This run uses the ASAP7 PDK with modified .lib files. The gates' delay, capacitance and power values were changed, so the results differ from those of the original ASAP7. The other PDK files (.lef, .gds, wire RC) are unchanged.

## config.mk

```make
export PLATFORM = asap7
export DESIGN_NAME = sysid_check_master
export DESIGN_NICKNAME = d
export VERILOG_FILES = /design/src/rtl/sysid_check_master.sv
export SDC_FILE = /design/constraint.sdc
export NUM_CORES = 1
export LEC_CHECK = 0
export BUFFER_PORTS_ARGS = -buffer_cell BUFx2_ASAP7_75t_R
export CAP_MARGIN = 20
export CORE_UTILIZATION = 48
export CORNER = TC
export DETAILED_ROUTE_END_ITERATION = 8
export PLACE_DENSITY = 0.81
export SETUP_SLACK_MARGIN = 30.0
export SYNTH_ARGS = -nofsm -noshare
export SYNTH_HDL_FRONTEND = slang
export SYNTH_SLANG_ARGS = --single-unit
export TC_NLDM_LIB_FILES = /design/modified/asap7sc7p5t_AO_RVT_TT_nldm_211120.lib /design/modified/asap7sc7p5t_INVBUF_RVT_TT_nldm_220122.lib /design/modified/asap7sc7p5t_OA_RVT_TT_nldm_211120.lib /design/modified/asap7sc7p5t_SIMPLE_RVT_TT_nldm_211120.lib /design/modified/asap7sc7p5t_SEQ_RVT_TT_nldm_220123.lib
```

## constraint.sdc

```tcl
# times in ps, capacitances in fF
create_clock -name clock -period 324 [get_ports clock]
set_clock_uncertainty 15 [all_clocks]
set_input_delay 48.6 -clock clock [delete_from_list [all_inputs] [get_ports clock]]
set_output_delay 48.6 -clock clock [all_outputs]
set_load 3 [all_outputs]
```

## src/rtl/sysid_check_master.sv

```systemverilog
// Boot-time system-ID checker: an Avalon-MM read master that fetches the ID and timestamp words
// and latches a pass/fail verdict. Define SYSID_CHECK_TIMEOUT_EN to build the waitrequest stall timeout.
module sysid_check_master #(
  parameter logic [31:0] EXPECTED_ID        = 32'd0,
  parameter logic [31:0] EXPECTED_TIMESTAMP = 32'd1581413829,
  parameter int          MAX_RETRIES        = 3,
  parameter int          TIMEOUT_CYCLES     = 255
) (
  input  logic        clock,
  input  logic        reset,
  input  logic        start,
  output logic        avm_address,
  output logic        avm_read,
  input  logic        avm_waitrequest,
  input  logic [31:0] avm_readdata,
  output logic        busy,
  output logic        done,
  output logic        pass,
  output logic [31:0] id_value,
  output logic [31:0] ts_value,
  output logic        id_mismatch,
  output logic        ts_mismatch,
  output logic        timeout
);

  typedef enum logic [2:0] {IDLE, RD_ID, RD_TS, CHECK, DONE} state_t;

  localparam logic [3:0] RETRY_LIM = 4'(MAX_RETRIES);

  state_t     state, state_nx;
  logic [3:0] retry_cnt;
  logic       accept, id_bad, ts_bad, retry, stall_limit;

  assign accept = avm_read & ~avm_waitrequest;
  assign id_bad = (id_value != EXPECTED_ID);
  assign ts_bad = (ts_value != EXPECTED_TIMESTAMP);
  assign retry  = (id_bad | ts_bad) && (retry_cnt < RETRY_LIM);

`ifdef SYSID_CHECK_TIMEOUT_EN
  localparam logic [15:0] STALL_LIM = 16'(TIMEOUT_CYCLES);
  logic [15:0] stall_cnt;

  // Any non-stalled cycle (including the accept that ends a read) restarts the count.
  always_ff @(posedge clock) begin
    if (reset || !(avm_read && avm_waitrequest)) stall_cnt <= '0;
    else                                         stall_cnt <= stall_cnt + 16'd1;
  end

  assign stall_limit = avm_read & avm_waitrequest & (stall_cnt == STALL_LIM);
`else
  logic unused_timeout_cfg;
  assign unused_timeout_cfg = ^(16'(TIMEOUT_CYCLES));
  assign stall_limit        = 1'b0;
`endif

  always_comb begin
    state_nx    = state;
    avm_read    = 1'b0;
    avm_address = 1'b0;
    case (state)
      IDLE:  if (start) state_nx = RD_ID;
      RD_ID: begin
        avm_read = 1'b1;
        if (accept)           state_nx = RD_TS;
        else if (stall_limit) state_nx = DONE;
      end
      RD_TS: begin
        avm_read    = 1'b1;
        avm_address = 1'b1;
        if (accept)           state_nx = CHECK;
        else if (stall_limit) state_nx = DONE;
      end
      CHECK: state_nx = retry ? RD_ID : DONE;
      DONE:  state_nx = IDLE;
      default: state_nx = IDLE;
    endcase
  end

  assign busy = (state != IDLE);
  assign done = (state == DONE);

  always_ff @(posedge clock) begin
    if (reset) begin
      state       <= IDLE;
      retry_cnt   <= '0;
      pass        <= 1'b0;
      id_value    <= '0;
      ts_value    <= '0;
      id_mismatch <= 1'b0;
      ts_mismatch <= 1'b0;
      timeout     <= 1'b0;
    end else begin
      state <= state_nx;
      case (state)
        IDLE: if (start) begin
          pass        <= 1'b0;
          id_mismatch <= 1'b0;
          ts_mismatch <= 1'b0;
          timeout     <= 1'b0;
          retry_cnt   <= '0;
        end
        RD_ID: begin
          if (accept)           id_value <= avm_readdata;
          else if (stall_limit) timeout  <= 1'b1;
        end
        RD_TS: begin
          if (accept)           ts_value <= avm_readdata;
          else if (stall_limit) timeout  <= 1'b1;
        end
        CHECK: begin
          id_mismatch <= id_bad;
          ts_mismatch <= ts_bad;
          // The verdict is only written once no further retry will happen.
          if (retry) retry_cnt <= retry_cnt + 4'd1;
          else       pass      <= ~(id_bad | ts_bad);
        end
        default: ;
      endcase
    end
  end

endmodule

```

## asap7_excerpts/config.mk

```make
# Excerpt of asap7/config.mk
# The design's config.mk overrides what is set with ?=.
export DONT_USE_CELLS          = *x1p*_ASAP7* *xp*_ASAP7*
export DONT_USE_CELLS          += SDF* ICG*
export IO_PLACER_H             ?= M4
export IO_PLACER_V             ?= M5
export PLACE_DENSITY ?= 0.60
export MIN_ROUTING_LAYER       ?= M2
export MIN_CLK_ROUTING_LAYER   ?= M4
export MAX_ROUTING_LAYER       ?= M7
```

## asap7_excerpts/tech.lef

```lef
# Excerpt of asap7/lef/asap7_tech_1x_201209.lef
LAYER M1
  TYPE ROUTING ;
  DIRECTION VERTICAL ;
  PITCH 0.036 ;
  WIDTH 0.018 ;
END M1
LAYER M2
  TYPE ROUTING ;
  DIRECTION HORIZONTAL ;
  WIDTH 0.018 ;
  PITCH 0.045 0.036 ;
END M2
LAYER M3
  TYPE ROUTING ;
  DIRECTION VERTICAL ;
  PITCH 0.036 ;
  WIDTH 0.018 ;
END M3
LAYER M4
  TYPE ROUTING ;
  DIRECTION HORIZONTAL ;
  PITCH 0.048 ;
  WIDTH 0.024 ;
END M4
LAYER M5
  TYPE ROUTING ;
  DIRECTION VERTICAL ;
  PITCH 0.048 ;
  WIDTH 0.024 ;
END M5
LAYER M6
  TYPE ROUTING ;
  DIRECTION HORIZONTAL ;
  PITCH 0.064 ;
  WIDTH 0.032 ;
END M6
LAYER M7
  TYPE ROUTING ;
  DIRECTION VERTICAL ;
  PITCH 0.064 ;
  WIDTH 0.032 ;
  TYPE ROUTING ;
  DIRECTION VERTICAL ;
END M7
# Excerpt of asap7/lef/asap7sc7p5t_28_R_1x_220121a.lef
SITE asap7sc7p5t
  CLASS CORE ;
  SIZE 0.054 BY 0.270 ;
END asap7sc7p5t
```

## asap7_excerpts/setRC.tcl

```tcl
# Excerpt of asap7/setRC.tcl
# kohm/um and fF/um, for estimates until the routed wires are extracted.
set_layer_rc -layer M2 -resistance 4.62311E-02 -capacitance 1.84542E-01
set_layer_rc -layer M3 -resistance 3.63251E-02 -capacitance 1.53955E-01
set_layer_rc -layer M4 -resistance 2.03083E-02 -capacitance 1.89434E-01
set_layer_rc -layer M5 -resistance 1.93005E-02 -capacitance 1.71593E-01
set_layer_rc -layer M6 -resistance 1.18619E-02 -capacitance 1.76146E-01
set_layer_rc -layer M7 -resistance 1.25311E-02 -capacitance 1.47030E-01
set_wire_rc -signal -resistance 3.23151E-02 -capacitance 1.73323E-01
set_wire_rc -clock -resistance 5.13971E-02 -capacitance 1.44549E-01
```

## asap7_excerpts/modified/cells.lib

```liberty
/* modified .lib: these are not the original PDK's values */
/* Excerpt of the modified library that the flow read. It holds, for a selection of cell families,
   the type with the most total area after synthesis of the first run. Some cells of the worst setup
   path after layout of the first run are included. Delay tables are given for some arcs of that
   path, cut to the rows and columns near its slews and loads. Of an arc's conditions, only those
   that set its delay on the path are kept. The other tables are samples, cut to their first index
   points. All files have the units and conditions of the first. Other cells, attributes and tables
   are omitted. */
/* /design/modified/asap7sc7p5t_AO_RVT_TT_nldm_211120.lib (modified) */
library (asap7sc7p5t_AO_RVT_TT_nldm_211120) {
  delay_model : table_lookup;
  capacitive_load_unit (1,ff);
  leakage_power_unit : "1pW";
  time_unit : "1ps";
  voltage_unit : "1V";
  input_threshold_pct_fall : 50;
  input_threshold_pct_rise : 50;
  nom_voltage : 0.7;
  output_threshold_pct_fall : 50;
  output_threshold_pct_rise : 50;
  slew_lower_threshold_pct_fall : 10;
  slew_lower_threshold_pct_rise : 10;
  slew_upper_threshold_pct_fall : 90;
  slew_upper_threshold_pct_rise : 90;
  lu_table_template (delay_template_7x7_x1) {
    variable_1 : input_net_transition;
    variable_2 : total_output_net_capacitance;
  }
  cell (AO21x1_ASAP7_75t_R) {
    area : 0.08748;
    leakage_power () {
      value : 148.026;
    }
    pin (Y) {
      direction : output;
      function : "(A1 * A2) + (B)";
      timing () {
        related_pin : "A2";
        timing_sense : positive_unate;
        timing_type : combinational;
        cell_fall (delay_template_7x7_x1) {
          index_1 ("10, 20, 40");
          index_2 ("0.72, 1.44");
          values ( \
            "18.8984, 21.7071", \
            "21.7049, 24.5059", \
            "26.2968, 29.218" \
          );
        }
      }
    }
    pin (A1) {
      direction : input;
      capacitance : 0.550465;
      rise_capacitance : 0.550465;
      fall_capacitance : 0.542004;
    }
    pin (A2) {
      direction : input;
      capacitance : 0.56432;
      rise_capacitance : 0.56432;
      fall_capacitance : 0.563914;
    }
    pin (B) {
      direction : input;
      capacitance : 0.56503;
      rise_capacitance : 0.558865;
      fall_capacitance : 0.56503;
    }
  }
}
/* /design/modified/asap7sc7p5t_INVBUF_RVT_TT_nldm_220122.lib (modified) */
library (asap7sc7p5t_INVBUF_RVT_TT_nldm_211120) {
  lu_table_template (delay_template_7x7_x1) {
    variable_1 : input_net_transition;
    variable_2 : total_output_net_capacitance;
  }
  power_lut_template (power_template_7x7_x1) {
    variable_1 : input_transition_time;
    variable_2 : total_output_net_capacitance;
  }
  cell (BUFx2_ASAP7_75t_R) {
    area : 0.0729;
    leakage_power () {
      value : 321.965;
    }
    pin (Y) {
      direction : output;
      function : "A";
      timing () {
        related_pin : "A";
        timing_sense : positive_unate;
        timing_type : combinational;
        cell_rise (delay_template_7x7_x1) {
          index_1 ("5, 10");
          index_2 ("1.44, 2.88");
          values ( \
            "17.6533, 21.1095", \
            "19.5063, 22.89" \
          );
        }
      }
      internal_power () {
        related_pin : "A";
        rise_power (power_template_7x7_x1) {
          index_1 ("5, 10");
          index_2 ("1.44, 2.88, 5.76");
          values ( \
            "0.283283, 0.29683, 0.309063", \
            "0.277341, 0.289763, 0.303617" \
          );
        }
      }
    }
    pin (A) {
      direction : input;
      capacitance : 0.528936;
      rise_capacitance : 0.528936;
      fall_capacitance : 0.528888;
    }
  }
  cell (INVx1_ASAP7_75t_R) {
    area : 0.04374;
    leakage_power () {
      value : 58.321;
    }
    pin (Y) {
      direction : output;
      function : "!A";
      timing () {
        related_pin : "A";
        timing_sense : negative_unate;
        timing_type : combinational;
        cell_rise (delay_template_7x7_x1) {
          index_1 ("5, 10, 20");
          index_2 ("0.72, 1.44");
          values ( \
            "8.9793, 12.7936", \
            "11.3092, 15.1007", \
            "15.0712, 19.8492" \
          );
        }
      }
    }
    pin (A) {
      direction : input;
      capacitance : 0.533138;
      rise_capacitance : 0.533138;
      fall_capacitance : 0.532896;
    }
  }
}
/* /design/modified/asap7sc7p5t_OA_RVT_TT_nldm_211120.lib (modified) */
library (asap7sc7p5t_OA_RVT_TT_nldm_211120) {
  lu_table_template (delay_template_7x7_x1) {
    variable_1 : input_net_transition;
    variable_2 : total_output_net_capacitance;
  }
  power_lut_template (power_template_7x7_x1) {
    variable_1 : input_transition_time;
    variable_2 : total_output_net_capacitance;
  }
  cell (OA211x2_ASAP7_75t_R) {
    area : 0.11664;
    leakage_power () {
      value : 185.382;
    }
    pin (Y) {
      direction : output;
      function : "(A1 * B * C) + (A2 * B * C)";
      timing () {
        related_pin : "B";
        timing_sense : positive_unate;
        timing_type : combinational;
        when : "(A1 * A2 * C)";
        cell_fall (delay_template_7x7_x1) {
          index_1 ("5, 10, 20");
          index_2 ("1.44, 2.88");
          values ( \
            "29.8265, 33.2342", \
            "31.3101, 34.7464", \
            "34.1154, 37.5352" \
          );
        }
      }
      internal_power () {
        related_pin : "C";
        when : "(!A1 * A2 * B)";
        rise_power (power_template_7x7_x1) {
          index_1 ("5, 10, 20");
          index_2 ("1.44, 2.88, 5.76");
          values ( \
            "0.169679, 0.175253, 0.182374", \
            "0.167902, 0.173601, 0.181211", \
            "0.166636, 0.171898, 0.179051" \
          );
        }
      }
    }
    pin (A1) {
      direction : input;
      capacitance : 0.463687;
      rise_capacitance : 0.458967;
      fall_capacitance : 0.463687;
    }
    pin (A2) {
      direction : input;
      capacitance : 0.491063;
      rise_capacitance : 0.490818;
      fall_capacitance : 0.491063;
    }
    pin (B) {
      direction : input;
      capacitance : 0.374121;
      rise_capacitance : 0.374121;
      fall_capacitance : 0.368172;
    }
    pin (C) {
      direction : input;
      capacitance : 0.384231;
      rise_capacitance : 0.384231;
      fall_capacitance : 0.376063;
    }
  }
}
/* /design/modified/asap7sc7p5t_SIMPLE_RVT_TT_nldm_211120.lib (modified) */
library (asap7sc7p5t_SIMPLE_RVT_TT_nldm_211120) {
  lu_table_template (delay_template_7x7_x1) {
    variable_1 : input_net_transition;
    variable_2 : total_output_net_capacitance;
  }
  cell (AND3x1_ASAP7_75t_R) {
    area : 0.08748;
    leakage_power () {
      value : 199.505;
    }
    pin (Y) {
      direction : output;
      function : "(A * B * C)";
      timing () {
        related_pin : "A";
        timing_sense : positive_unate;
        timing_type : combinational;
        cell_rise (delay_template_7x7_x1) {
          index_1 ("5, 10");
          index_2 ("0.72, 1.44");
          values ( \
            "32.1977, 37.7578", \
            "34.1025, 39.7322" \
          );
        }
      }
    }
    pin (A) {
      direction : input;
      capacitance : 0.672321;
      rise_capacitance : 0.671576;
      fall_capacitance : 0.672321;
    }
    pin (B) {
      direction : input;
      capacitance : 0.630437;
      rise_capacitance : 0.630437;
      fall_capacitance : 0.616855;
    }
    pin (C) {
      direction : input;
      capacitance : 0.629611;
      rise_capacitance : 0.629611;
      fall_capacitance : 0.614776;
    }
  }
  cell (NAND2x1_ASAP7_75t_R) {
    area : 0.08748;
    leakage_power () {
      value : 161.487;
    }
    pin (Y) {
      direction : output;
      function : "(!A) + (!B)";
      timing () {
        related_pin : "A";
        timing_sense : negative_unate;
        timing_type : combinational;
        cell_rise (delay_template_7x7_x1) {
          index_1 ("5, 10, 20");
          index_2 ("0.72, 1.44, 2.88");
          values ( \
            "9.6507, 12.4074, 17.7842", \
            "11.246, 14.0932, 19.4521", \
            "14.6482, 17.4417, 22.8669" \
          );
        }
      }
    }
    pin (A) {
      direction : input;
      capacitance : 1.04959;
      rise_capacitance : 1.04959;
      fall_capacitance : 1.01121;
    }
    pin (B) {
      direction : input;
      capacitance : 1.04975;
      rise_capacitance : 1.04817;
      fall_capacitance : 1.04975;
    }
  }
  cell (NOR2x1_ASAP7_75t_R) {
    area : 0.08748;
    leakage_power () {
      value : 128.018;
    }
    pin (Y) {
      direction : output;
      function : "(!A * !B)";
      timing () {
        related_pin : "A";
        timing_sense : negative_unate;
        timing_type : combinational;
        cell_rise (delay_template_7x7_x1) {
          index_1 ("5, 10");
          index_2 ("0.72, 1.44");
          values ( \
            "9.11622, 11.872", \
            "10.5931, 13.3707" \
          );
        }
      }
    }
    pin (A) {
      direction : input;
      capacitance : 1.00136;
      rise_capacitance : 0.963743;
      fall_capacitance : 1.00136;
    }
    pin (B) {
      direction : input;
      capacitance : 1.01718;
      rise_capacitance : 1.01718;
      fall_capacitance : 1.01471;
    }
  }
  cell (OR4x1_ASAP7_75t_R) {
    area : 0.10206;
    leakage_power () {
      value : 116.363;
    }
    pin (Y) {
      direction : output;
      function : "(A) + (B) + (C) + (D)";
      timing () {
        related_pin : "C";
        timing_sense : positive_unate;
        timing_type : combinational;
        cell_fall (delay_template_7x7_x1) {
          index_1 ("20, 40");
          index_2 ("0.72, 1.44, 2.88");
          values ( \
            "46.0716, 50.8929, 58.6678", \
            "50.6244, 55.4303, 63.1925" \
          );
        }
      }
    }
    pin (A) {
      direction : input;
      capacitance : 0.536558;
      rise_capacitance : 0.536558;
      fall_capacitance : 0.533248;
    }
    pin (B) {
      direction : input;
      capacitance : 0.496669;
      rise_capacitance : 0.486967;
      fall_capacitance : 0.496669;
    }
    pin (C) {
      direction : input;
      capacitance : 0.492999;
      rise_capacitance : 0.483326;
      fall_capacitance : 0.492999;
    }
    pin (D) {
      direction : input;
      capacitance : 0.510509;
      rise_capacitance : 0.499313;
      fall_capacitance : 0.510509;
    }
  }
  cell (OR4x2_ASAP7_75t_R) {
    area : 0.11664;
    pin (Y) {
      direction : output;
      function : "(A) + (B) + (C) + (D)";
      timing () {
        related_pin : "B";
        timing_sense : positive_unate;
        timing_type : combinational;
        cell_fall (delay_template_7x7_x1) {
          index_1 ("20, 40, 80");
          index_2 ("2.88, 5.76, 11.52");
          values ( \
            "60.2171, 68.9585, 83.1289", \
            "65.7699, 74.5476, 88.711", \
            "75.902, 84.7234, 99.007" \
          );
        }
      }
    }
    pin (A) {
      direction : input;
      capacitance : 0.534827;
      rise_capacitance : 0.534827;
      fall_capacitance : 0.533913;
    }
    pin (B) {
      direction : input;
      capacitance : 0.496419;
      rise_capacitance : 0.485872;
      fall_capacitance : 0.496419;
    }
    pin (C) {
      direction : input;
      capacitance : 0.493492;
      rise_capacitance : 0.483251;
      fall_capacitance : 0.493492;
    }
    pin (D) {
      direction : input;
      capacitance : 0.509164;
      rise_capacitance : 0.498092;
      fall_capacitance : 0.509164;
    }
  }
  cell (OR5x1_ASAP7_75t_R) {
    area : 0.11664;
    pin (Y) {
      direction : output;
      function : "(A) + (B) + (C) + (D) + (E)";
      timing () {
        related_pin : "B";
        timing_sense : positive_unate;
        timing_type : combinational;
        cell_fall (delay_template_7x7_x1) {
          index_1 ("10, 20, 40");
          index_2 ("0.72, 1.44, 2.88, 5.76");
          values ( \
            "48.7875, 54.1482, 62.6916, 76.7132", \
            "51.2914, 56.6577, 65.2102, 79.2188", \
            "56.4704, 61.762, 70.3073, 84.3097" \
          );
        }
      }
    }
    pin (A) {
      direction : input;
      capacitance : 0.464995;
      rise_capacitance : 0.464995;
      fall_capacitance : 0.463767;
    }
    pin (B) {
      direction : input;
      capacitance : 0.4227;
      rise_capacitance : 0.41234;
      fall_capacitance : 0.4227;
    }
    pin (C) {
      direction : input;
      capacitance : 0.421205;
      rise_capacitance : 0.410548;
      fall_capacitance : 0.421205;
    }
    pin (D) {
      direction : input;
      capacitance : 0.421772;
      rise_capacitance : 0.411337;
      fall_capacitance : 0.421772;
    }
    pin (E) {
      direction : input;
      capacitance : 0.45535;
      rise_capacitance : 0.444158;
      fall_capacitance : 0.45535;
    }
  }
  cell (TIELOx1_ASAP7_75t_R) {
    area : 0.04374;
    leakage_power () {
      value : 2.69861;
    }
    pin (L) {
      direction : output;
      function : "0";
    }
  }
  cell (XOR2x2_ASAP7_75t_R) {
    area : 0.16038;
    leakage_power () {
      value : 313.476;
    }
    pin (Y) {
      direction : output;
      function : "(A * !B) + (!A * B)";
      timing () {
        related_pin : "A";
        timing_sense : positive_unate;
        timing_type : combinational;
        when : "!B";
        cell_rise (delay_template_7x7_x1) {
          index_1 ("5, 10");
          index_2 ("1.44, 2.88");
          values ( \
            "24.8611, 29.0774", \
            "26.163, 30.3765" \
          );
        }
      }
    }
    pin (A) {
      direction : input;
      capacitance : 1.02213;
      rise_capacitance : 0.931453;
      fall_capacitance : 1.02213;
    }
    pin (B) {
      direction : input;
      capacitance : 1.07895;
      rise_capacitance : 1.07895;
      fall_capacitance : 1.07041;
    }
  }
}
/* /design/modified/asap7sc7p5t_SEQ_RVT_TT_nldm_220123.lib (modified) */
library (asap7sc7p5t_SEQ_RVT_TT_nldm_220123) {
  lu_table_template (delay_template_7x7) {
    variable_1 : input_net_transition;
    variable_2 : total_output_net_capacitance;
  }
  power_lut_template (passive_power_template_7x1) {
    variable_1 : input_transition_time;
  }
  cell (DFFHQNx1_ASAP7_75t_R) {
    area : 0.2916;
    leakage_power () {
      value : 422.716;
    }
    pin (QN) {
      direction : output;
      function : "IQN";
      timing () {
        related_pin : "CLK";
        timing_sense : non_unate;
        timing_type : rising_edge;
        cell_fall (delay_template_7x7) {
          index_1 ("20, 40");
          index_2 ("0.72, 1.44");
          values ( \
            "45.366, 50.0755", \
            "50.4399, 55.142" \
          );
        }
      }
    }
    pin (CLK) {
      direction : input;
      capacitance : 0.417768;
      rise_capacitance : 0.417531;
      fall_capacitance : 0.417768;
      internal_power () {
        when : "(!D * !QN)";
        fall_power (passive_power_template_7x1) {
          index_1 ("5, 10, 20");
          values ( \
            "0.964046, 0.95828, 0.94837" \
          );
        }
      }
    }
    pin (D) {
      direction : input;
      capacitance : 0.491763;
      rise_capacitance : 0.491763;
      fall_capacitance : 0.489021;
    }
    ff (IQN,IQNN) {
      clocked_on : "CLK";
      next_state : "!D";
    }
  }
}
```

# results with the modified .lib
Word level (Yosys, flattened, before mapping)
Cells that the tools add are included.
- register bits: 74
- input bits: 36
- output and inout port bits: 72
- word-level logic and storage cells: 50
- add/sub/neg operators: 1
- order comparisons: 1
- eq/ne operators: 10
- multiplexer cells: 15
- bitwise logic cells: 4
- reduce and logical (&&, ||, !) cells: 12
- operator list (operator ; number):
    $ne 32x31->1 const B ; 1
    $reduce_bool 32->1 ; 1
    $mux 3 ; 4
    $pmux 3 s4 ; 1
    $ne 2x2->1 const B ; 5
    $reduce_and 3->1 ; 3
    $mux 4 ; 2
    $pmux 4 s2 ; 1
    $eq 3x2->1 const B ; 2
    $pmux 1 s2 ; 3
    $reduce_and 2->1 ; 3
    $add 4x1->4 const B ; 1
    $lt 4x2->1 const B ; 1
    $mux 1 ; 4
    $eq 3x1->1 const B ; 1
    $eq 3x3->1 const B ; 1
    $logic_not 3->1 ; 1
    $reduce_bool 3->1 ; 1
    $not 1->1 ; 2
    $reduce_bool 2->1 ; 1
    $reduce_or 2->1 ; 1
    $and 1x1->1 ; 1
    $logic_and 1x1->1 ; 1
    $or 1x1->1 ; 1

Logic depth before layout (Yosys ltp)
Gate-level depths: netlist of the first run.
- depth after elaboration: 6
- mapped depth: 8
- mapped depth without buffers: 6

Worst setup path after synthesis of the first run
Ideal clock, no wire load.
- path type: register -> register
- start: register ts_value[13]
- end: register retry_cnt[0]
- library setup time: 4.4 ps
- arrival time: 347.9 ps
- data required time: 304.6 ps
- setup slack: -43.3 ps
- stages on the path, launching flop included: 9
- buffers on the path: 2
- clock period less this slack: 367.3 ps
- path through: DFFHQNx1 > OR4x1 > OR5x1 > OR5x1 > OR4x1 > BUFx3 > AO21x1 > OA211x2 > BUFx6f
- longest elaborated chain between the ends: 5
- RTL lines (what ; line ; source):
    start, declared ; 20 ; output logic [31:0] ts_value,
    start signal, assigned ; 107 ; if (accept) ts_value <= avm_readdata;
    $ne 32x31->1 ; 36 ; assign ts_bad = (ts_value != EXPECTED_TIMESTAMP);
    $or 1x1->1 ; 37 ; assign retry = (id_bad | ts_bad) && (retry_cnt < RETRY_LIM);
    $logic_and 1x1->1 ; 37 ;
    $ne 2x2->1 (no line) ; n/a ;
    $reduce_and 3->1 (no line) ; n/a ;
    end signal, assigned ; 114 ; if (retry) retry_cnt <= retry_cnt + 4'd1;
    end, declared ; 31 ; logic [3:0] retry_cnt;
No other way between the ends.
A chain may end at the register's enable or synchronous reset.

Final worst setup path of the first run
- start: register ts_value[8]
- end: register retry_cnt[0]
Same word-level chain as after synthesis.

Use of the excerpt's cells after synthesis of the first run
- cells by type (cell ; number ; area (um^2)):
    DFFHQNx1 ; 74 ; 21.578
    OA211x2 ; 66 ; 7.698
    BUFx2 ; 88 ; 6.415
    NAND2x1 ; 68 ; 5.949
    INVx1 ; 71 ; 3.106
    OR4x1 ; 7 ; 0.714
    AND3x1 ; 6 ; 0.525
    OR5x1 ; 4 ; 0.467
    NOR2x1 ; 5 ; 0.437
    AO21x1 ; 3 ; 0.262
    XOR2x2 ; 1 ; 0.160
    TIELOx1 ; 1 ; 0.044
    types not in the excerpt (14) ; 36 ; 3.601
    total ; 430 ; 50.957

Cell delays on the worst setup path of the routed design of the first run
Extracted parasitics: loads include the wires, and delays are computed at the effective capacitance, not at the whole load.
- path type: register -> register
- launch clock arrival: 64.4 ps
- arc by arc (cell ; pins ; transitions ; input wire delay (ps) ; slew at the input (ps) ; load (fF) ; cell delay (ps)):
    DFFHQNx1 ; CLK to QN ; rise to fall ; 0.0 ; 33.8 ; 1.31 ; 52.7
    OR4x1 ; C to Y ; fall to fall ; 0.1 ; 21.4 ; 0.59 ; 45.5
    OR5x1 ; A to Y ; fall to fall ; 0.0 ; 15.1 ; 1.11 ; 48.4
    OR5x1 ; B to Y ; fall to fall ; 0.2 ; 22.4 ; 1.78 ; 59.2
    OR4x2 ; B to Y ; fall to fall ; 0.3 ; 28.8 ; 5.10 ; 69.0
    AO21x1 ; A2 to Y ; fall to fall ; 0.5 ; 37.5 ; 0.54 ; 25.0
    OA211x2 ; B to Y ; fall to fall ; 0.1 ; 8.6 ; 0.91 ; 29.6
- arrival time: 395.1 ps
- data required time: 370.8 ps
- setup slack: -24.3 ps

# results with the modified .lib
==> tab_implementation.tex, run 1 <==
\begin{tabular}{lr}
\hline
Metric & Value \\
\hline
\multicolumn{2}{l}{\textbf{CTS}} \\
\quad Deepest clock path buffer count & 2 \\
\quad Clock-pin slew on the worst setup and hold paths & between 30 and 40 ps \\
\quad Later-pin clock latency in the skew report & about 64 ps \\
\quad TritonCTS clock tree & done \\
\quad Number of CTS-inserted buffers & 9 \\
\quad Clock Root Buffer & BUFx2 \\
\quad Clk sink count & 74 \\
\quad H-tree level count & 3 \\
\multicolumn{2}{l}{\textbf{Drt}} \\
\quad Vias per cell & between 6 and 7 \\
\quad DRT antenna net count & 0 \\
\quad Average wire per cell in the routed design & 1.64 µm \\
\quad Post-detailed-routing wire length & $\sim$1000 µm \\
\quad \# DRC & 0 \\
\quad M3 Wirelength & $\sim$470 µm \\
\quad Drt first pass iters & 4 \\
\quad Iteration-0 DRC Markers & 101 \\
\quad M2 Routed Length & 382 µm \\
\quad Total number of vias & 3775 \\
\quad Amount of wire on M4 after detailed routing & 120 µm \\
\multicolumn{2}{l}{\textbf{Yosys}} \\
\quad Synth cell types & 26 \\
\quad Largest area contributor in the netlist & DFFHQNx1 \\
\quad Cell count after synthesis & 430 \\
\quad Mean Syn Cell Area & approximately 0.12 µm² \\
\quad Leading cell types by total area after synthesis & DFFHQNx1 42\%, OA211x2 15\%, BUFx2 13\% \\
\quad Post-synth net total & around 470 \\
\quad Top cell type's share of synthesized area & 0.423 \\
\quad Syn. warnings & 1 \\
\quad Number of flip-flops and latches in the synthesized netlist & 74 \\
\quad Syn Std Cell Area & 51.0 µm² \\
\quad Post-synthesis sequential area ratio & 0.423 \\
\multicolumn{2}{l}{\textbf{Critical path}} \\
\quad Kind of critical path & reg2reg \\
\quad Delay of the slowest critical-path stage & 69 ps \\
\quad Largest delay contributor family on the critical path & simple AND/OR/NAND/NOR gates \\
\quad Worst Path Required & $\sim$370 ps \\
\quad Type of origin of the critical path & flip-flop \\
\quad Critical path data arrival time & around 400 ps \\
\quad Max FO, Critical Path & 6 \\
\quad Sequence of cells on the critical path & OR4x1 -> OR5x1 -> OR5x1 -> OR4x2 -> AO21x1 -> OA211x2 \\
\quad Worst path buffer plus inverter count & 0 \\
\quad Cell mode on critical path & OR5x1 \\
\quad Endpoint type of the worst setup path & flip-flop \\
\quad Critical path's slowest cell & OR4x2 \\
\multicolumn{2}{l}{\textbf{STA}} \\
\quad Unrepaired setup endpoints after global routing & true \\
\quad Final Hold Violating Endpoints & 0 \\
\quad Setup TNS & -91.1 ps \\
\quad Worst Max-Slew Pin Slew & 107 ps \\
\quad Final Max Tran Viols & 0 \\
\quad Hold slack & 11.6 ps \\
\quad Tmin final & between 300 and 400 ps \\
\quad Ratio of final minimum period to clock period & 1.08 \\
\quad Relative slew margins & 0.666 \\
\quad Maximum achievable frequency & between 2000 and 3000 MHz \\
\quad Final WS setup & -24.3 ps \\
\quad Number of setup violations in the final report & 5 \\
\multicolumn{2}{l}{\textbf{Placed design}} \\
\quad Post-DP HPWL & about 730 µm \\
\quad Worst setup timing slack at the placement stage & -33.0 ps \\
\quad Last weighted congestion value of the routability-driven placer & 0.580 \\
\quad IO Port Bufs & roughly 110 \\
\multicolumn{2}{l}{\textbf{Floorplanning}} \\
\quad Number of cell rows & 37 \\
\quad Die area & roughly 150 µm² \\
\quad Area of the placeable core & slightly above 100 µm² \\
\quad Die height & roughly 12 µm \\
\quad Top-level port count & $\sim$110 \\
\quad Die width & approximately 12 µm \\
\quad Effective utilization at floorplan & 0.497 \\
\multicolumn{2}{l}{\textbf{Cells and area}} \\
\quad Area delta synth->final & 25.9\% \\
\quad Fraction of final layout cells with drive strength greater than 1 & 0.544 \\
\quad Post-layout net count & about 580 \\
\quad Layout Utilization & 0.626 \\
\quad Number of antenna repair diodes & 0 \\
\multicolumn{2}{l}{\textbf{Global route}} \\
\quad Maximum number of pins on one net before global-route repair & 65 \\
\quad Via count of the first global-routing pass & about 3600 \\
\quad Remaining Overflow, GRT & 0 \\
\quad Global-route wire length before repair & between 1500 and 2000 µm \\
\quad All-Layer GR Usage & 0.0818 \\
\multicolumn{2}{l}{\textbf{Pwr}} \\
\quad Power per unit of standard cell area & approximately 16000 nW/µm² \\
\quad Clock share of power & 0.223 \\
\quad Sw Share & 0.193 \\
\quad Final Total Pwr & between 1000 and 1500 µW \\
\quad Logic gate share of total power & 0.260 \\
\quad Power share of the sequential group & 0.517 \\
\quad Peak VDD IR & $\sim$6300 µV \\
\quad Cell Int Power & roughly 830 µW \\
\quad Reported leakage power & 0.126 µW \\
\quad Switching power of the nets & 197 µW \\
\multicolumn{2}{l}{\textbf{Outcome}} \\
\quad Failing checks & setup timing \\
\quad Outcome & finished with violations \\
\multicolumn{2}{l}{\textbf{Worst hold path}} \\
\quad Class of the tightest hold or removal check & in2reg \\
\multicolumn{2}{l}{\textbf{Run}} \\
\quad Total of max-cap violations & 0 \\
\hline
\end{tabular}
## synth_stat cells
cell and instances:
AND4x1 5, NOR2x1 5, INVx2 4, INVx1 71, OA21x2 4, OR5x1 4
AO21x1 3, OA211x2 66, DFFHQNx1 74, AOI211x1 1, OR4x1 7, NAND2x1 68
XOR2x2 1, BUFx3 1, OR3x1 6, AND3x1 6, TIELOx1 1, AOI21x1 2
BUFx6f 1, BUFx2 88, AND5x1 4, AND3x2 1, OAI21x1 2, AOI22x1 1
AND2x2 3, INVx3 1
## tightest hold or removal path, cell delays in order
cell and delay, ps:
BUFx2 15, BUFx2 18, OA211x2 25
## what timing repair did
item | in CTS | in global routing
hold buffers | 34 | 1
pin swaps | 5 | 2
resized for setup | 14 | 9
endpoints found under the hold margin | 67 | 2
endpoints found under the setup margin | 8 | 42
cloned | 0 | 1
setup buffers | 12 | 3
## final timing paths
| check | start | endpoint | slack [ps] | cells past startpoint |
|---|---|---|---|---|
| min | avm_readdata[12] | ts_value[12] | 12 | 3 |
| max reg2reg | ts_value[8] | retry_cnt[0] | -24 | 6 |
| min reg2reg | retry_cnt[3] | retry_cnt[3] | 45 | 2 |
| max | ts_value[8] | retry_cnt[0] | -24 | 6 |
## layout by cell type (no fill, tap or decap), drive strengths merged
cell    instances
NAND2          68
DFFHQN         74
AOI22           1
OAI21           2
AND3            7
OA21            4
OR4             7
INV            76
OR3             6
BUF           210
XOR2            1
AND5            4
TIELO           1
AND4            5
AOI21           2
AO21            3
NOR2            5
AOI211          1
OA211          66
AND2            3
OR5             4
## per-stage QoR
| stage | instances | instance area, µm² |
|---|---|---|
| after floorplan | 430 | 51.1 |
| after global placement | 558 | 57.7 |
| after detailed placement | 558 | 57.7 |
| after CTS | 619 | 63.4 |
| after global routing | 624 | 64.1 |
| final | 624 | 64.1 |
## cells by family after synthesis
kind of cell,count (synthesis),share of synthesized area
buffers and inverters,166,0.197
AND/OR/NAND/NOR,109,0.195
AO/OA/AOI/OAI,79,0.180
flip-flops,74,0.423
XOR/XNOR,1,0.00315
other,1,0.000858
## layer usage
metal | track usage | up-vias | part of all wire
M2 | 0.175 | 1927 | 0.37
M3 | 0.153 | 221 | 0.46
M1 | - | 1564 | -
M7 | 0 | - | 0
M4 | 0.0447 | 63 | 0.12
M6 | 0 | 0 | 0
M5 | 0.0302 | 0 | 0.047
## sequential cells by signal, summed over array words and instances (netlist names)
register     count
state            3
id_mismatch      1
pass             1
id_value        32
ts_mismatch      1
retry_cnt        4
ts_value        32
## power groups by stage
| stage | sequential, µW | combinational [µW] | clock [µW] |
|---|---|---|---|
| 2_1_floorplan | 552 | 177 | 0 |
| 3_3_place_gp | 551 | 228 | 0 |
| 3_5_place_dp | 551 | 229 | 0 |
| 4_1_cts | 530 | 257 | 229 |
| 5_1_grt | 531 | 277 | 238 |
| 6_report | 530 | 266 | 228 |
## final cells by class
cell class,count,area (µm²)
Clock buffer,15,1.69
Tap cell,74,2.16
Timing Repair Buffer,195,15.6
Inverter,76,3.47
Tie cell,1,0.0437
Fill cell,522,38.4
Multi-Input combinational cell,189,19.6
Sequential cell,74,21.6
No activity file was read; power rests on OpenSTA's default activity.
==> run 2: changes to the inputs <==
--- a/config.mk
+++ b/config.mk
@@ -10,9 +10,10 @@
 export CORE_UTILIZATION = 48
 export CORNER = TC
 export DETAILED_ROUTE_END_ITERATION = 8
-export PLACE_DENSITY = 0.81
+export PLACE_DENSITY_LB_ADDON = 0.05
 export SETUP_SLACK_MARGIN = 30.0
 export SYNTH_ARGS = -nofsm -noshare
 export SYNTH_HDL_FRONTEND = slang
 export SYNTH_SLANG_ARGS = --single-unit
 export TC_NLDM_LIB_FILES = /design/modified/asap7sc7p5t_AO_RVT_TT_nldm_211120.lib /design/modified/asap7sc7p5t_INVBUF_RVT_TT_nldm_220122.lib /design/modified/asap7sc7p5t_OA_RVT_TT_nldm_211120.lib /design/modified/asap7sc7p5t_SIMPLE_RVT_TT_nldm_211120.lib /design/modified/asap7sc7p5t_SEQ_RVT_TT_nldm_220123.lib
+export TNS_END_PERCENT = 30
# results with the modified .lib
==> tab_implementation.tex, run 2 (synthesis gave the netlist of run 1 again) <==
\begin{tabular}{lr}
\hline
Metric & Value \\
\hline
\multicolumn{2}{l}{\textbf{CTS}} \\
\quad Deepest clock path buffer count & 2 \\
\quad Clock Root Buffer & BUFx2 \\
\quad Number of CTS-inserted buffers & 9 \\
\quad Clk sink count & 74 \\
\quad Clock-pin slew on the worst setup and hold paths & between 30 and 40 ps \\
\quad H-tree level count & 3 \\
\quad Later-pin clock latency in the skew report & about 65 ps \\
\quad TritonCTS clock tree & done \\
\multicolumn{2}{l}{\textbf{Critical path}} \\
\quad Kind of critical path & reg2reg \\
\quad Slack of the worst reg-to-reg path & -26 ps \\
\quad Cells on worst reg2reg path & 7 \\
\quad Type of origin of the critical path & flip-flop \\
\quad Critical register-to-register path endpoint & retry\_cnt[0] \\
\quad Delay of the slowest critical-path stage & 59 ps \\
\quad Largest delay contributor family on the critical path & simple AND/OR/NAND/NOR gates \\
\quad Endpoint type of the worst setup path & flip-flop \\
\quad Critical Path Source & ts\_value[27] \\
\quad FF-to-FF Start & ts\_value[27] \\
\quad Max FO, Critical Path & 4 \\
\quad Worst Path Required & $\sim$360 ps \\
\quad Sequence of cells on the critical path & OR4x1 -> OR5x1 -> OR5x1 -> OR4x1 -> BUFx6f -> AOI21x1 -> OA211x2 \\
\quad Worst path buffer plus inverter count & 1 \\
\quad Critical path's slowest cell & OR5x1 \\
\quad Critical path data arrival time & a little under 400 ps \\
\multicolumn{2}{l}{\textbf{Floorplanning}} \\
\quad Number of cell rows & 37 \\
\quad Die area & about 150 µm² \\
\quad Effective utilization at floorplan & 0.497 \\
\quad Die height & 12.3 µm \\
\quad Area of the placeable core & just over 100 µm² \\
\quad Die width & roughly 12 µm \\
\quad Top-level port count & 108 \\
\multicolumn{2}{l}{\textbf{STA}} \\
\quad Tmin final & roughly 350 ps \\
\quad Final Hold Violating Endpoints & 0 \\
\quad Final WS setup & -25.9 ps \\
\quad Worst Max-Slew Pin Slew & $\sim$160 ps \\
\quad Relative slew margins & 0.492 \\
\quad Unrepaired setup endpoints after global routing & true \\
\quad Final Max Tran Viols & 0 \\
\quad Maximum achievable frequency & between 2000 and 3000 MHz \\
\quad Number of setup violations in the final report & 5 \\
\quad Ratio of final minimum period to clock period & 1.08 \\
\multicolumn{2}{l}{\textbf{Cells and area}} \\
\quad Filler Cells Inserted & 598 \\
\quad Area delta synth->final & 25.0\% \\
\quad Number of antenna repair diodes & 0 \\
\quad Post-layout instance area & 63.7 µm² \\
\quad Most common cell after layout, fill and taps aside & BUFx2 \\
\quad Fraction of final layout cells with drive strength greater than 1 & 0.539 \\
\quad Top Registers & id\_value: 32 flops, ts\_value: 32 flops, retry\_cnt: 4 flops \\
\quad Highest-count cells in the layout ignoring fill and taps & 146 x BUFx2, 73 x DFFHQNx1, 68 x INVx1, 66 x OA211x2, 64 x NAND2x1 \\
\quad Post-layout net count & $\sim$580 \\
\multicolumn{2}{l}{\textbf{Pwr}} \\
\quad Final Total Pwr & around 1000 µW \\
\quad Reported leakage power & $\sim$0.12 µW \\
\quad Peak VDD IR & approximately 6500 µV \\
\quad Power per unit of standard cell area & 15800 nW/µm² \\
\multicolumn{2}{l}{\textbf{Drt}} \\
\quad Max layer used & M5 \\
\quad Vias per cell & 6.10 \\
\quad DRT antenna net count & 0 \\
\quad Drt first pass iters & 2 \\
\quad M3 Wirelength & 440 µm \\
\quad Average wire per cell in the routed design & about 1.6 µm \\
\quad M2 Routed Length & roughly 410 µm \\
\quad Amount of wire on M4 after detailed routing & 103 µm \\
\quad \# DRC & 0 \\
\quad Total number of vias & 3774 \\
\quad Iteration-0 DRC Markers & 73 \\
\quad Post-detailed-routing wire length & 1010 µm \\
\multicolumn{2}{l}{\textbf{Global route}} \\
\quad Remaining Overflow, GRT & 0 \\
\quad Via count of the first global-routing pass & 3643 \\
\quad Global-route wire length before repair & 1630 µm \\
\quad All-Layer GR Usage & 0.0829 \\
\quad Maximum number of pins on one net before global-route repair & 65 \\
\multicolumn{2}{l}{\textbf{Placed design}} \\
\quad Last weighted congestion value of the routability-driven placer & roughly 0.55 \\
\quad IO Port Bufs & $\sim$110 \\
\quad Placed inst area & a little under 60 µm² \\
\quad Post-DP HPWL & 730 µm \\
\quad Worst setup timing slack at the placement stage & -32.4 ps \\
\multicolumn{2}{l}{\textbf{Worst hold path}} \\
\quad Startpoint of the lowest-slack hold path & avm\_readdata[22] \\
\quad Destination of the worst hold path & id\_value[22] \\
\quad Class of the tightest hold or removal check & in2reg \\
\quad Count of cells along the worst hold path & 3 \\
\multicolumn{2}{l}{\textbf{Outcome}} \\
\quad Failing checks & setup timing \\
\quad Outcome & finished with violations \\
\multicolumn{2}{l}{\textbf{Run}} \\
\quad Total of max-cap violations & 0 \\
\hline
\end{tabular}
==> run 2: cell types whose count changed in the layout (fill, tap and decap cells not counted), sizes merged <==
cell,change
BUF,-8
INV,+3
==> run 2: worst max path at each step <==
stage	to	slack [ps]	cells past startpoint
2_1_floorplan	retry_cnt[0]	-34	8
3_3_place_gp	retry_cnt[1]	-26	6
3_5_place_dp	retry_cnt[1]	-32	6
4_1_cts	retry_cnt[0]	-27	7
5_1_grt	retry_cnt[0]	-37	7
6_report	retry_cnt[0]	-26	7
==> run 2: cell type report <==
cell class / count / area (µm²) / area share
Clock buffer: 13 / 1.39 / 0.0217
Clock inverter: 3 / 0.233 / 0.00366
Inverter: 76 / 3.47 / 0.0545
Multi-Input combinational cell: 189 / 19.7 / 0.309
Sequential cell: 74 / 21.6 / 0.339
Tap cell: 74 / 2.16 / 0.0339
Tie cell: 1 / 0.0437 / 0.000686
Timing Repair Buffer: 189 / 15.1 / 0.238
==> run 2: timing repair <==
| action | CTS | global route |
|---|---|---|
| setup buffers | 3 | 4 |
| pin swaps | 5 | 11 |
| resized for setup | 9 | 16 |
| hold buffers | 35 | 0 |
| setup endpoints to repair | 8 | 23 |
| endpoints found under the hold margin | 67 | 0 |
==> run 2: stage by stage <==
step	TNS, ps	utilization	cells	hold slack, ps
finish	-83.5	0.622	619	9.93
global route	-130	0.622	619	3.37
CTS	-91.6	0.611	615	7.22
detailed placement	-104	0.565	561	44.7
global placement	-74.0	0.565	561	44.6
floorplan	-58.3	-	430	28.7
==> run 2: layer usage <==
layer	global-route usage	up-vias
M7	0	-
M6	0	0
M5	0.0390	0
M4	0.0340	60
M3	0.146	210
M2	0.191	1951
M1	-	1553
==> run 2: tightest hold or removal path: cells and delay by family <==
| kind | cells | cell delay (ps) |
|---|---|---|
| AOI/OAI and AO/OA | 1 | 25 |
| buffers and inverters | 2 | 33 |
==> run 2: power breakdown <==
group          internal, µW  switching [µW]  total, µW
combinational           166            98.3        264
sequential              513            17.1        530
clock                   123            87.5        210
total                   801             203       1000
==> run 3: changes to the inputs <==
--- a/config.mk
+++ b/config.mk
@@ -11,6 +11,7 @@
 export CORNER = TC
 export DETAILED_ROUTE_END_ITERATION = 8
 export PLACE_DENSITY_LB_ADDON = 0.05
+export RECOVER_POWER = 100
 export SETUP_SLACK_MARGIN = 30.0
 export SYNTH_ARGS = -nofsm -noshare
 export SYNTH_HDL_FRONTEND = slang
# results with the modified .lib
==> tab_implementation.tex, run 3 (synthesis gave the netlist of run 1 again) <==
\begin{tabular}{lr}
\hline
Metric & Value \\
\hline
\multicolumn{2}{l}{\textbf{Placed design}} \\
\quad Post-DP HPWL & roughly 730 µm \\
\quad IO Port Bufs & $\sim$110 \\
\quad Placed inst area & 57.9 µm² \\
\quad Last weighted congestion value of the routability-driven placer & approximately 0.55 \\
\multicolumn{2}{l}{\textbf{Cells and area}} \\
\quad Number of antenna repair diodes & 0 \\
\quad Most common cell after layout, fill and taps aside & BUFx2 \\
\quad Post-layout net count & roughly 580 \\
\quad Post-layout instance area & roughly 63 µm² \\
\quad Fraction of final layout cells with drive strength greater than 1 & 0.530 \\
\quad Top Registers & id\_value: 32 flops, ts\_value: 32 flops, retry\_cnt: 4 flops \\
\quad Filler Cells Inserted & approximately 620 \\
\quad Highest-count cells in the layout ignoring fill and taps & 174 x BUFx2, 73 x INVx1, 73 x DFFHQNx1, 66 x OA211x2, 64 x NAND2x1 \\
\quad Area delta synth->final & 23.1\% \\
\multicolumn{2}{l}{\textbf{Global route}} \\
\quad Maximum number of pins on one net before global-route repair & 65 \\
\quad Remaining Overflow, GRT & 0 \\
\quad Global-route wire length before repair & $\sim$1600 µm \\
\quad All-Layer GR Usage & 0.0829 \\
\quad Via count of the first global-routing pass & between 3000 and 4000 \\
\multicolumn{2}{l}{\textbf{Drt}} \\
\quad Total number of vias & approximately 3800 \\
\quad Drt first pass iters & 2 \\
\quad Vias per cell & between 6 and 7 \\
\quad Iteration-0 DRC Markers & between 70 and 80 \\
\quad DRT antenna net count & 0 \\
\quad \# DRC & 0 \\
\quad Post-detailed-routing wire length & between 1000 and 1500 µm \\
\quad Average wire per cell in the routed design & 1.63 µm \\
\multicolumn{2}{l}{\textbf{Pwr}} \\
\quad Power share of the sequential group & 0.534 \\
\quad Reported leakage power & between 0.1 and 0.15 µW \\
\quad Cell Int Power & about 790 µW \\
\quad Logic gate share of total power & 0.254 \\
\quad Power per unit of standard cell area & roughly 16000 nW/µm² \\
\quad Clock share of power & 0.212 \\
\quad Switching power of the nets & between 200 and 250 µW \\
\quad Sw Share & 0.203 \\
\quad Peak VDD IR & between 6000 and 7000 µV \\
\multicolumn{2}{l}{\textbf{STA}} \\
\quad Number of setup violations in the final report & 16 \\
\quad Worst Max-Slew Pin Slew & 194 ps \\
\quad Relative slew margins & 0.394 \\
\quad Unrepaired setup endpoints after global routing & true \\
\quad Ratio of final minimum period to clock period & 1.08 \\
\quad Maximum achievable frequency & 2860 MHz \\
\quad Final WS setup & -25.6 ps \\
\quad Setup TNS & -109 ps \\
\quad Final Max Tran Viols & 0 \\
\quad Tmin final & roughly 350 ps \\
\quad Final Hold Violating Endpoints & 0 \\
\multicolumn{2}{l}{\textbf{Floorplanning}} \\
\quad Die width & about 12 µm \\
\quad Area of the placeable core & approximately 100 µm² \\
\quad Number of cell rows & 37 \\
\quad Effective utilization at floorplan & 0.497 \\
\quad Top-level port count & 108 \\
\quad Die height & between 10 and 15 µm \\
\quad Die area & 151 µm² \\
\multicolumn{2}{l}{\textbf{CTS}} \\
\quad Clock Root Buffer & BUFx2 \\
\quad Number of CTS-inserted buffers & 9 \\
\quad Clock-pin slew on the worst setup and hold paths & 36 ps \\
\quad Later-pin clock latency in the skew report & about 65 ps \\
\quad Deepest clock path buffer count & 2 \\
\quad H-tree level count & 3 \\
\quad TritonCTS clock tree & done \\
\quad Clk sink count & 74 \\
\multicolumn{2}{l}{\textbf{Critical path}} \\
\quad Kind of critical path & reg2reg \\
\quad Critical path data arrival time & roughly 390 ps \\
\quad End point of the critical path & retry\_cnt[0] \\
\quad Largest delay contributor family on the critical path & simple AND/OR/NAND/NOR gates \\
\quad Max FO, Critical Path & 4 \\
\quad Critical register-to-register path endpoint & retry\_cnt[0] \\
\quad Critical Path Source & ts\_value[25] \\
\quad Cells on worst reg2reg path & 7 \\
\quad Delay of the slowest critical-path stage & roughly 59 ps \\
\quad Type of origin of the critical path & flip-flop \\
\quad Worst path buffer plus inverter count & 1 \\
\quad Endpoint type of the worst setup path & flip-flop \\
\quad Slack of the worst reg-to-reg path & -26 ps \\
\quad Sequence of cells on the critical path & OR4x1 -> OR5x1 -> OR5x1 -> OR4x1 -> BUFx6f -> AOI21x1 -> OA211x2 \\
\quad FF-to-FF Start & ts\_value[25] \\
\quad Critical path depth in cells & 7 \\
\quad Critical path's slowest cell & OR4x1 \\
\quad Worst Path Required & approximately 360 ps \\
\multicolumn{2}{l}{\textbf{Worst hold path}} \\
\quad Class of the tightest hold or removal check & in2reg \\
\quad Count of cells along the worst hold path & 3 \\
\multicolumn{2}{l}{\textbf{Outcome}} \\
\quad Failing checks & setup timing \\
\quad Outcome & finished with violations \\
\multicolumn{2}{l}{\textbf{Run}} \\
\quad Total of max-cap violations & 0 \\
\hline
\end{tabular}
==> run 3: cell count changes in the layout (fill, tap and decap cells not counted) <==
cell,previous run,this run
AND2x4,1,0
BUFx3,43,20
BUFx2,146,174
BUFx4,0,1
BUFx6f,8,3
AND2x2,2,3
INVx3,4,3
INVx2,6,2
BUFx12,1,0
INVx1,68,73
==> run 3: final cells by class <==
class	instances	area, µm²	area share
Clock inverter	3	0.233	0.00372
Clock buffer	13	1.39	0.0221
Sequential cell	74	21.6	0.344
Tap cell	74	2.16	0.0344
Timing Repair Buffer	189	14.3	0.228
Multi-Input combinational cell	189	19.6	0.313
Tie cell	1	0.0437	0.000697
Inverter	76	3.38	0.0539
==> run 3: worst min path at each step <==
| stage | start | to | slack [ps] |
|---|---|---|---|
| 6_report | avm_readdata[22] | id_value[22] | 10 |
| 5_1_grt | avm_readdata[12] | ts_value[12] | 3 |
| 4_1_cts | avm_readdata[25] | id_value[25] | 7 |
| 3_5_place_dp | retry_cnt[3] | retry_cnt[3] | 45 |
| 3_3_place_gp | retry_cnt[2] | retry_cnt[2] | 45 |
| 2_1_floorplan | reset | ts_mismatch | 29 |
==> run 3: worst reg2reg max path, delay by kind of cell (launching register included) <==
| family | cells | stage delay (ps) |
|---|---|---|
| compound gates | 2 | 34 |
| simple gates | 4 | 211 |
| buf+inv | 1 | 27 |
| flops | 1 | 52 |
==> run 3: power by group through the flow <==
stage / combinational [µW] / clock [µW] / sequential (µW)
floorplan: 176 / 0 / 552
global placement: 229 / 0 / 551
detailed placement: 229 / 0 / 551
CTS: 247 / 213 / 529
global route: 262 / 222 / 531
finish: 251 / 210 / 529
==> run 3: timing repair <==
| action | CTS | global route |
|---|---|---|
| hold endpoints to repair | 67 | 0 |
| endpoints found under the setup margin | 8 | 23 |
| hold buffers | 35 | 0 |
| setup buffers | 3 | 4 |
| pin swaps | 5 | 11 |
| gates resized for setup | 9 | 16 |
==> run 3: per-layer routing <==
metal	vias up	wire [µm]	GRT usage
M1	1553	-	-
M2	1936	414	0.191
M3	221	439	0.146
M4	58	103	0.0340
M5	0	52	0.0390
M6	0	0	0
M7	-	0	0
==> run 3: per-stage QoR <==
step	worst slack (ps)	cells	power, µW	hold slack, ps	util
finish	-25.6	619	991	9.89	0.612
global route	-36.5	619	1010	3.37	0.612
CTS	-27.2	615	989	7.22	0.611
detailed placement	-32.4	561	780	44.7	0.565
global placement	-26.3	561	779	44.6	0.565
floorplan	-33.8	430	728	28.7	-
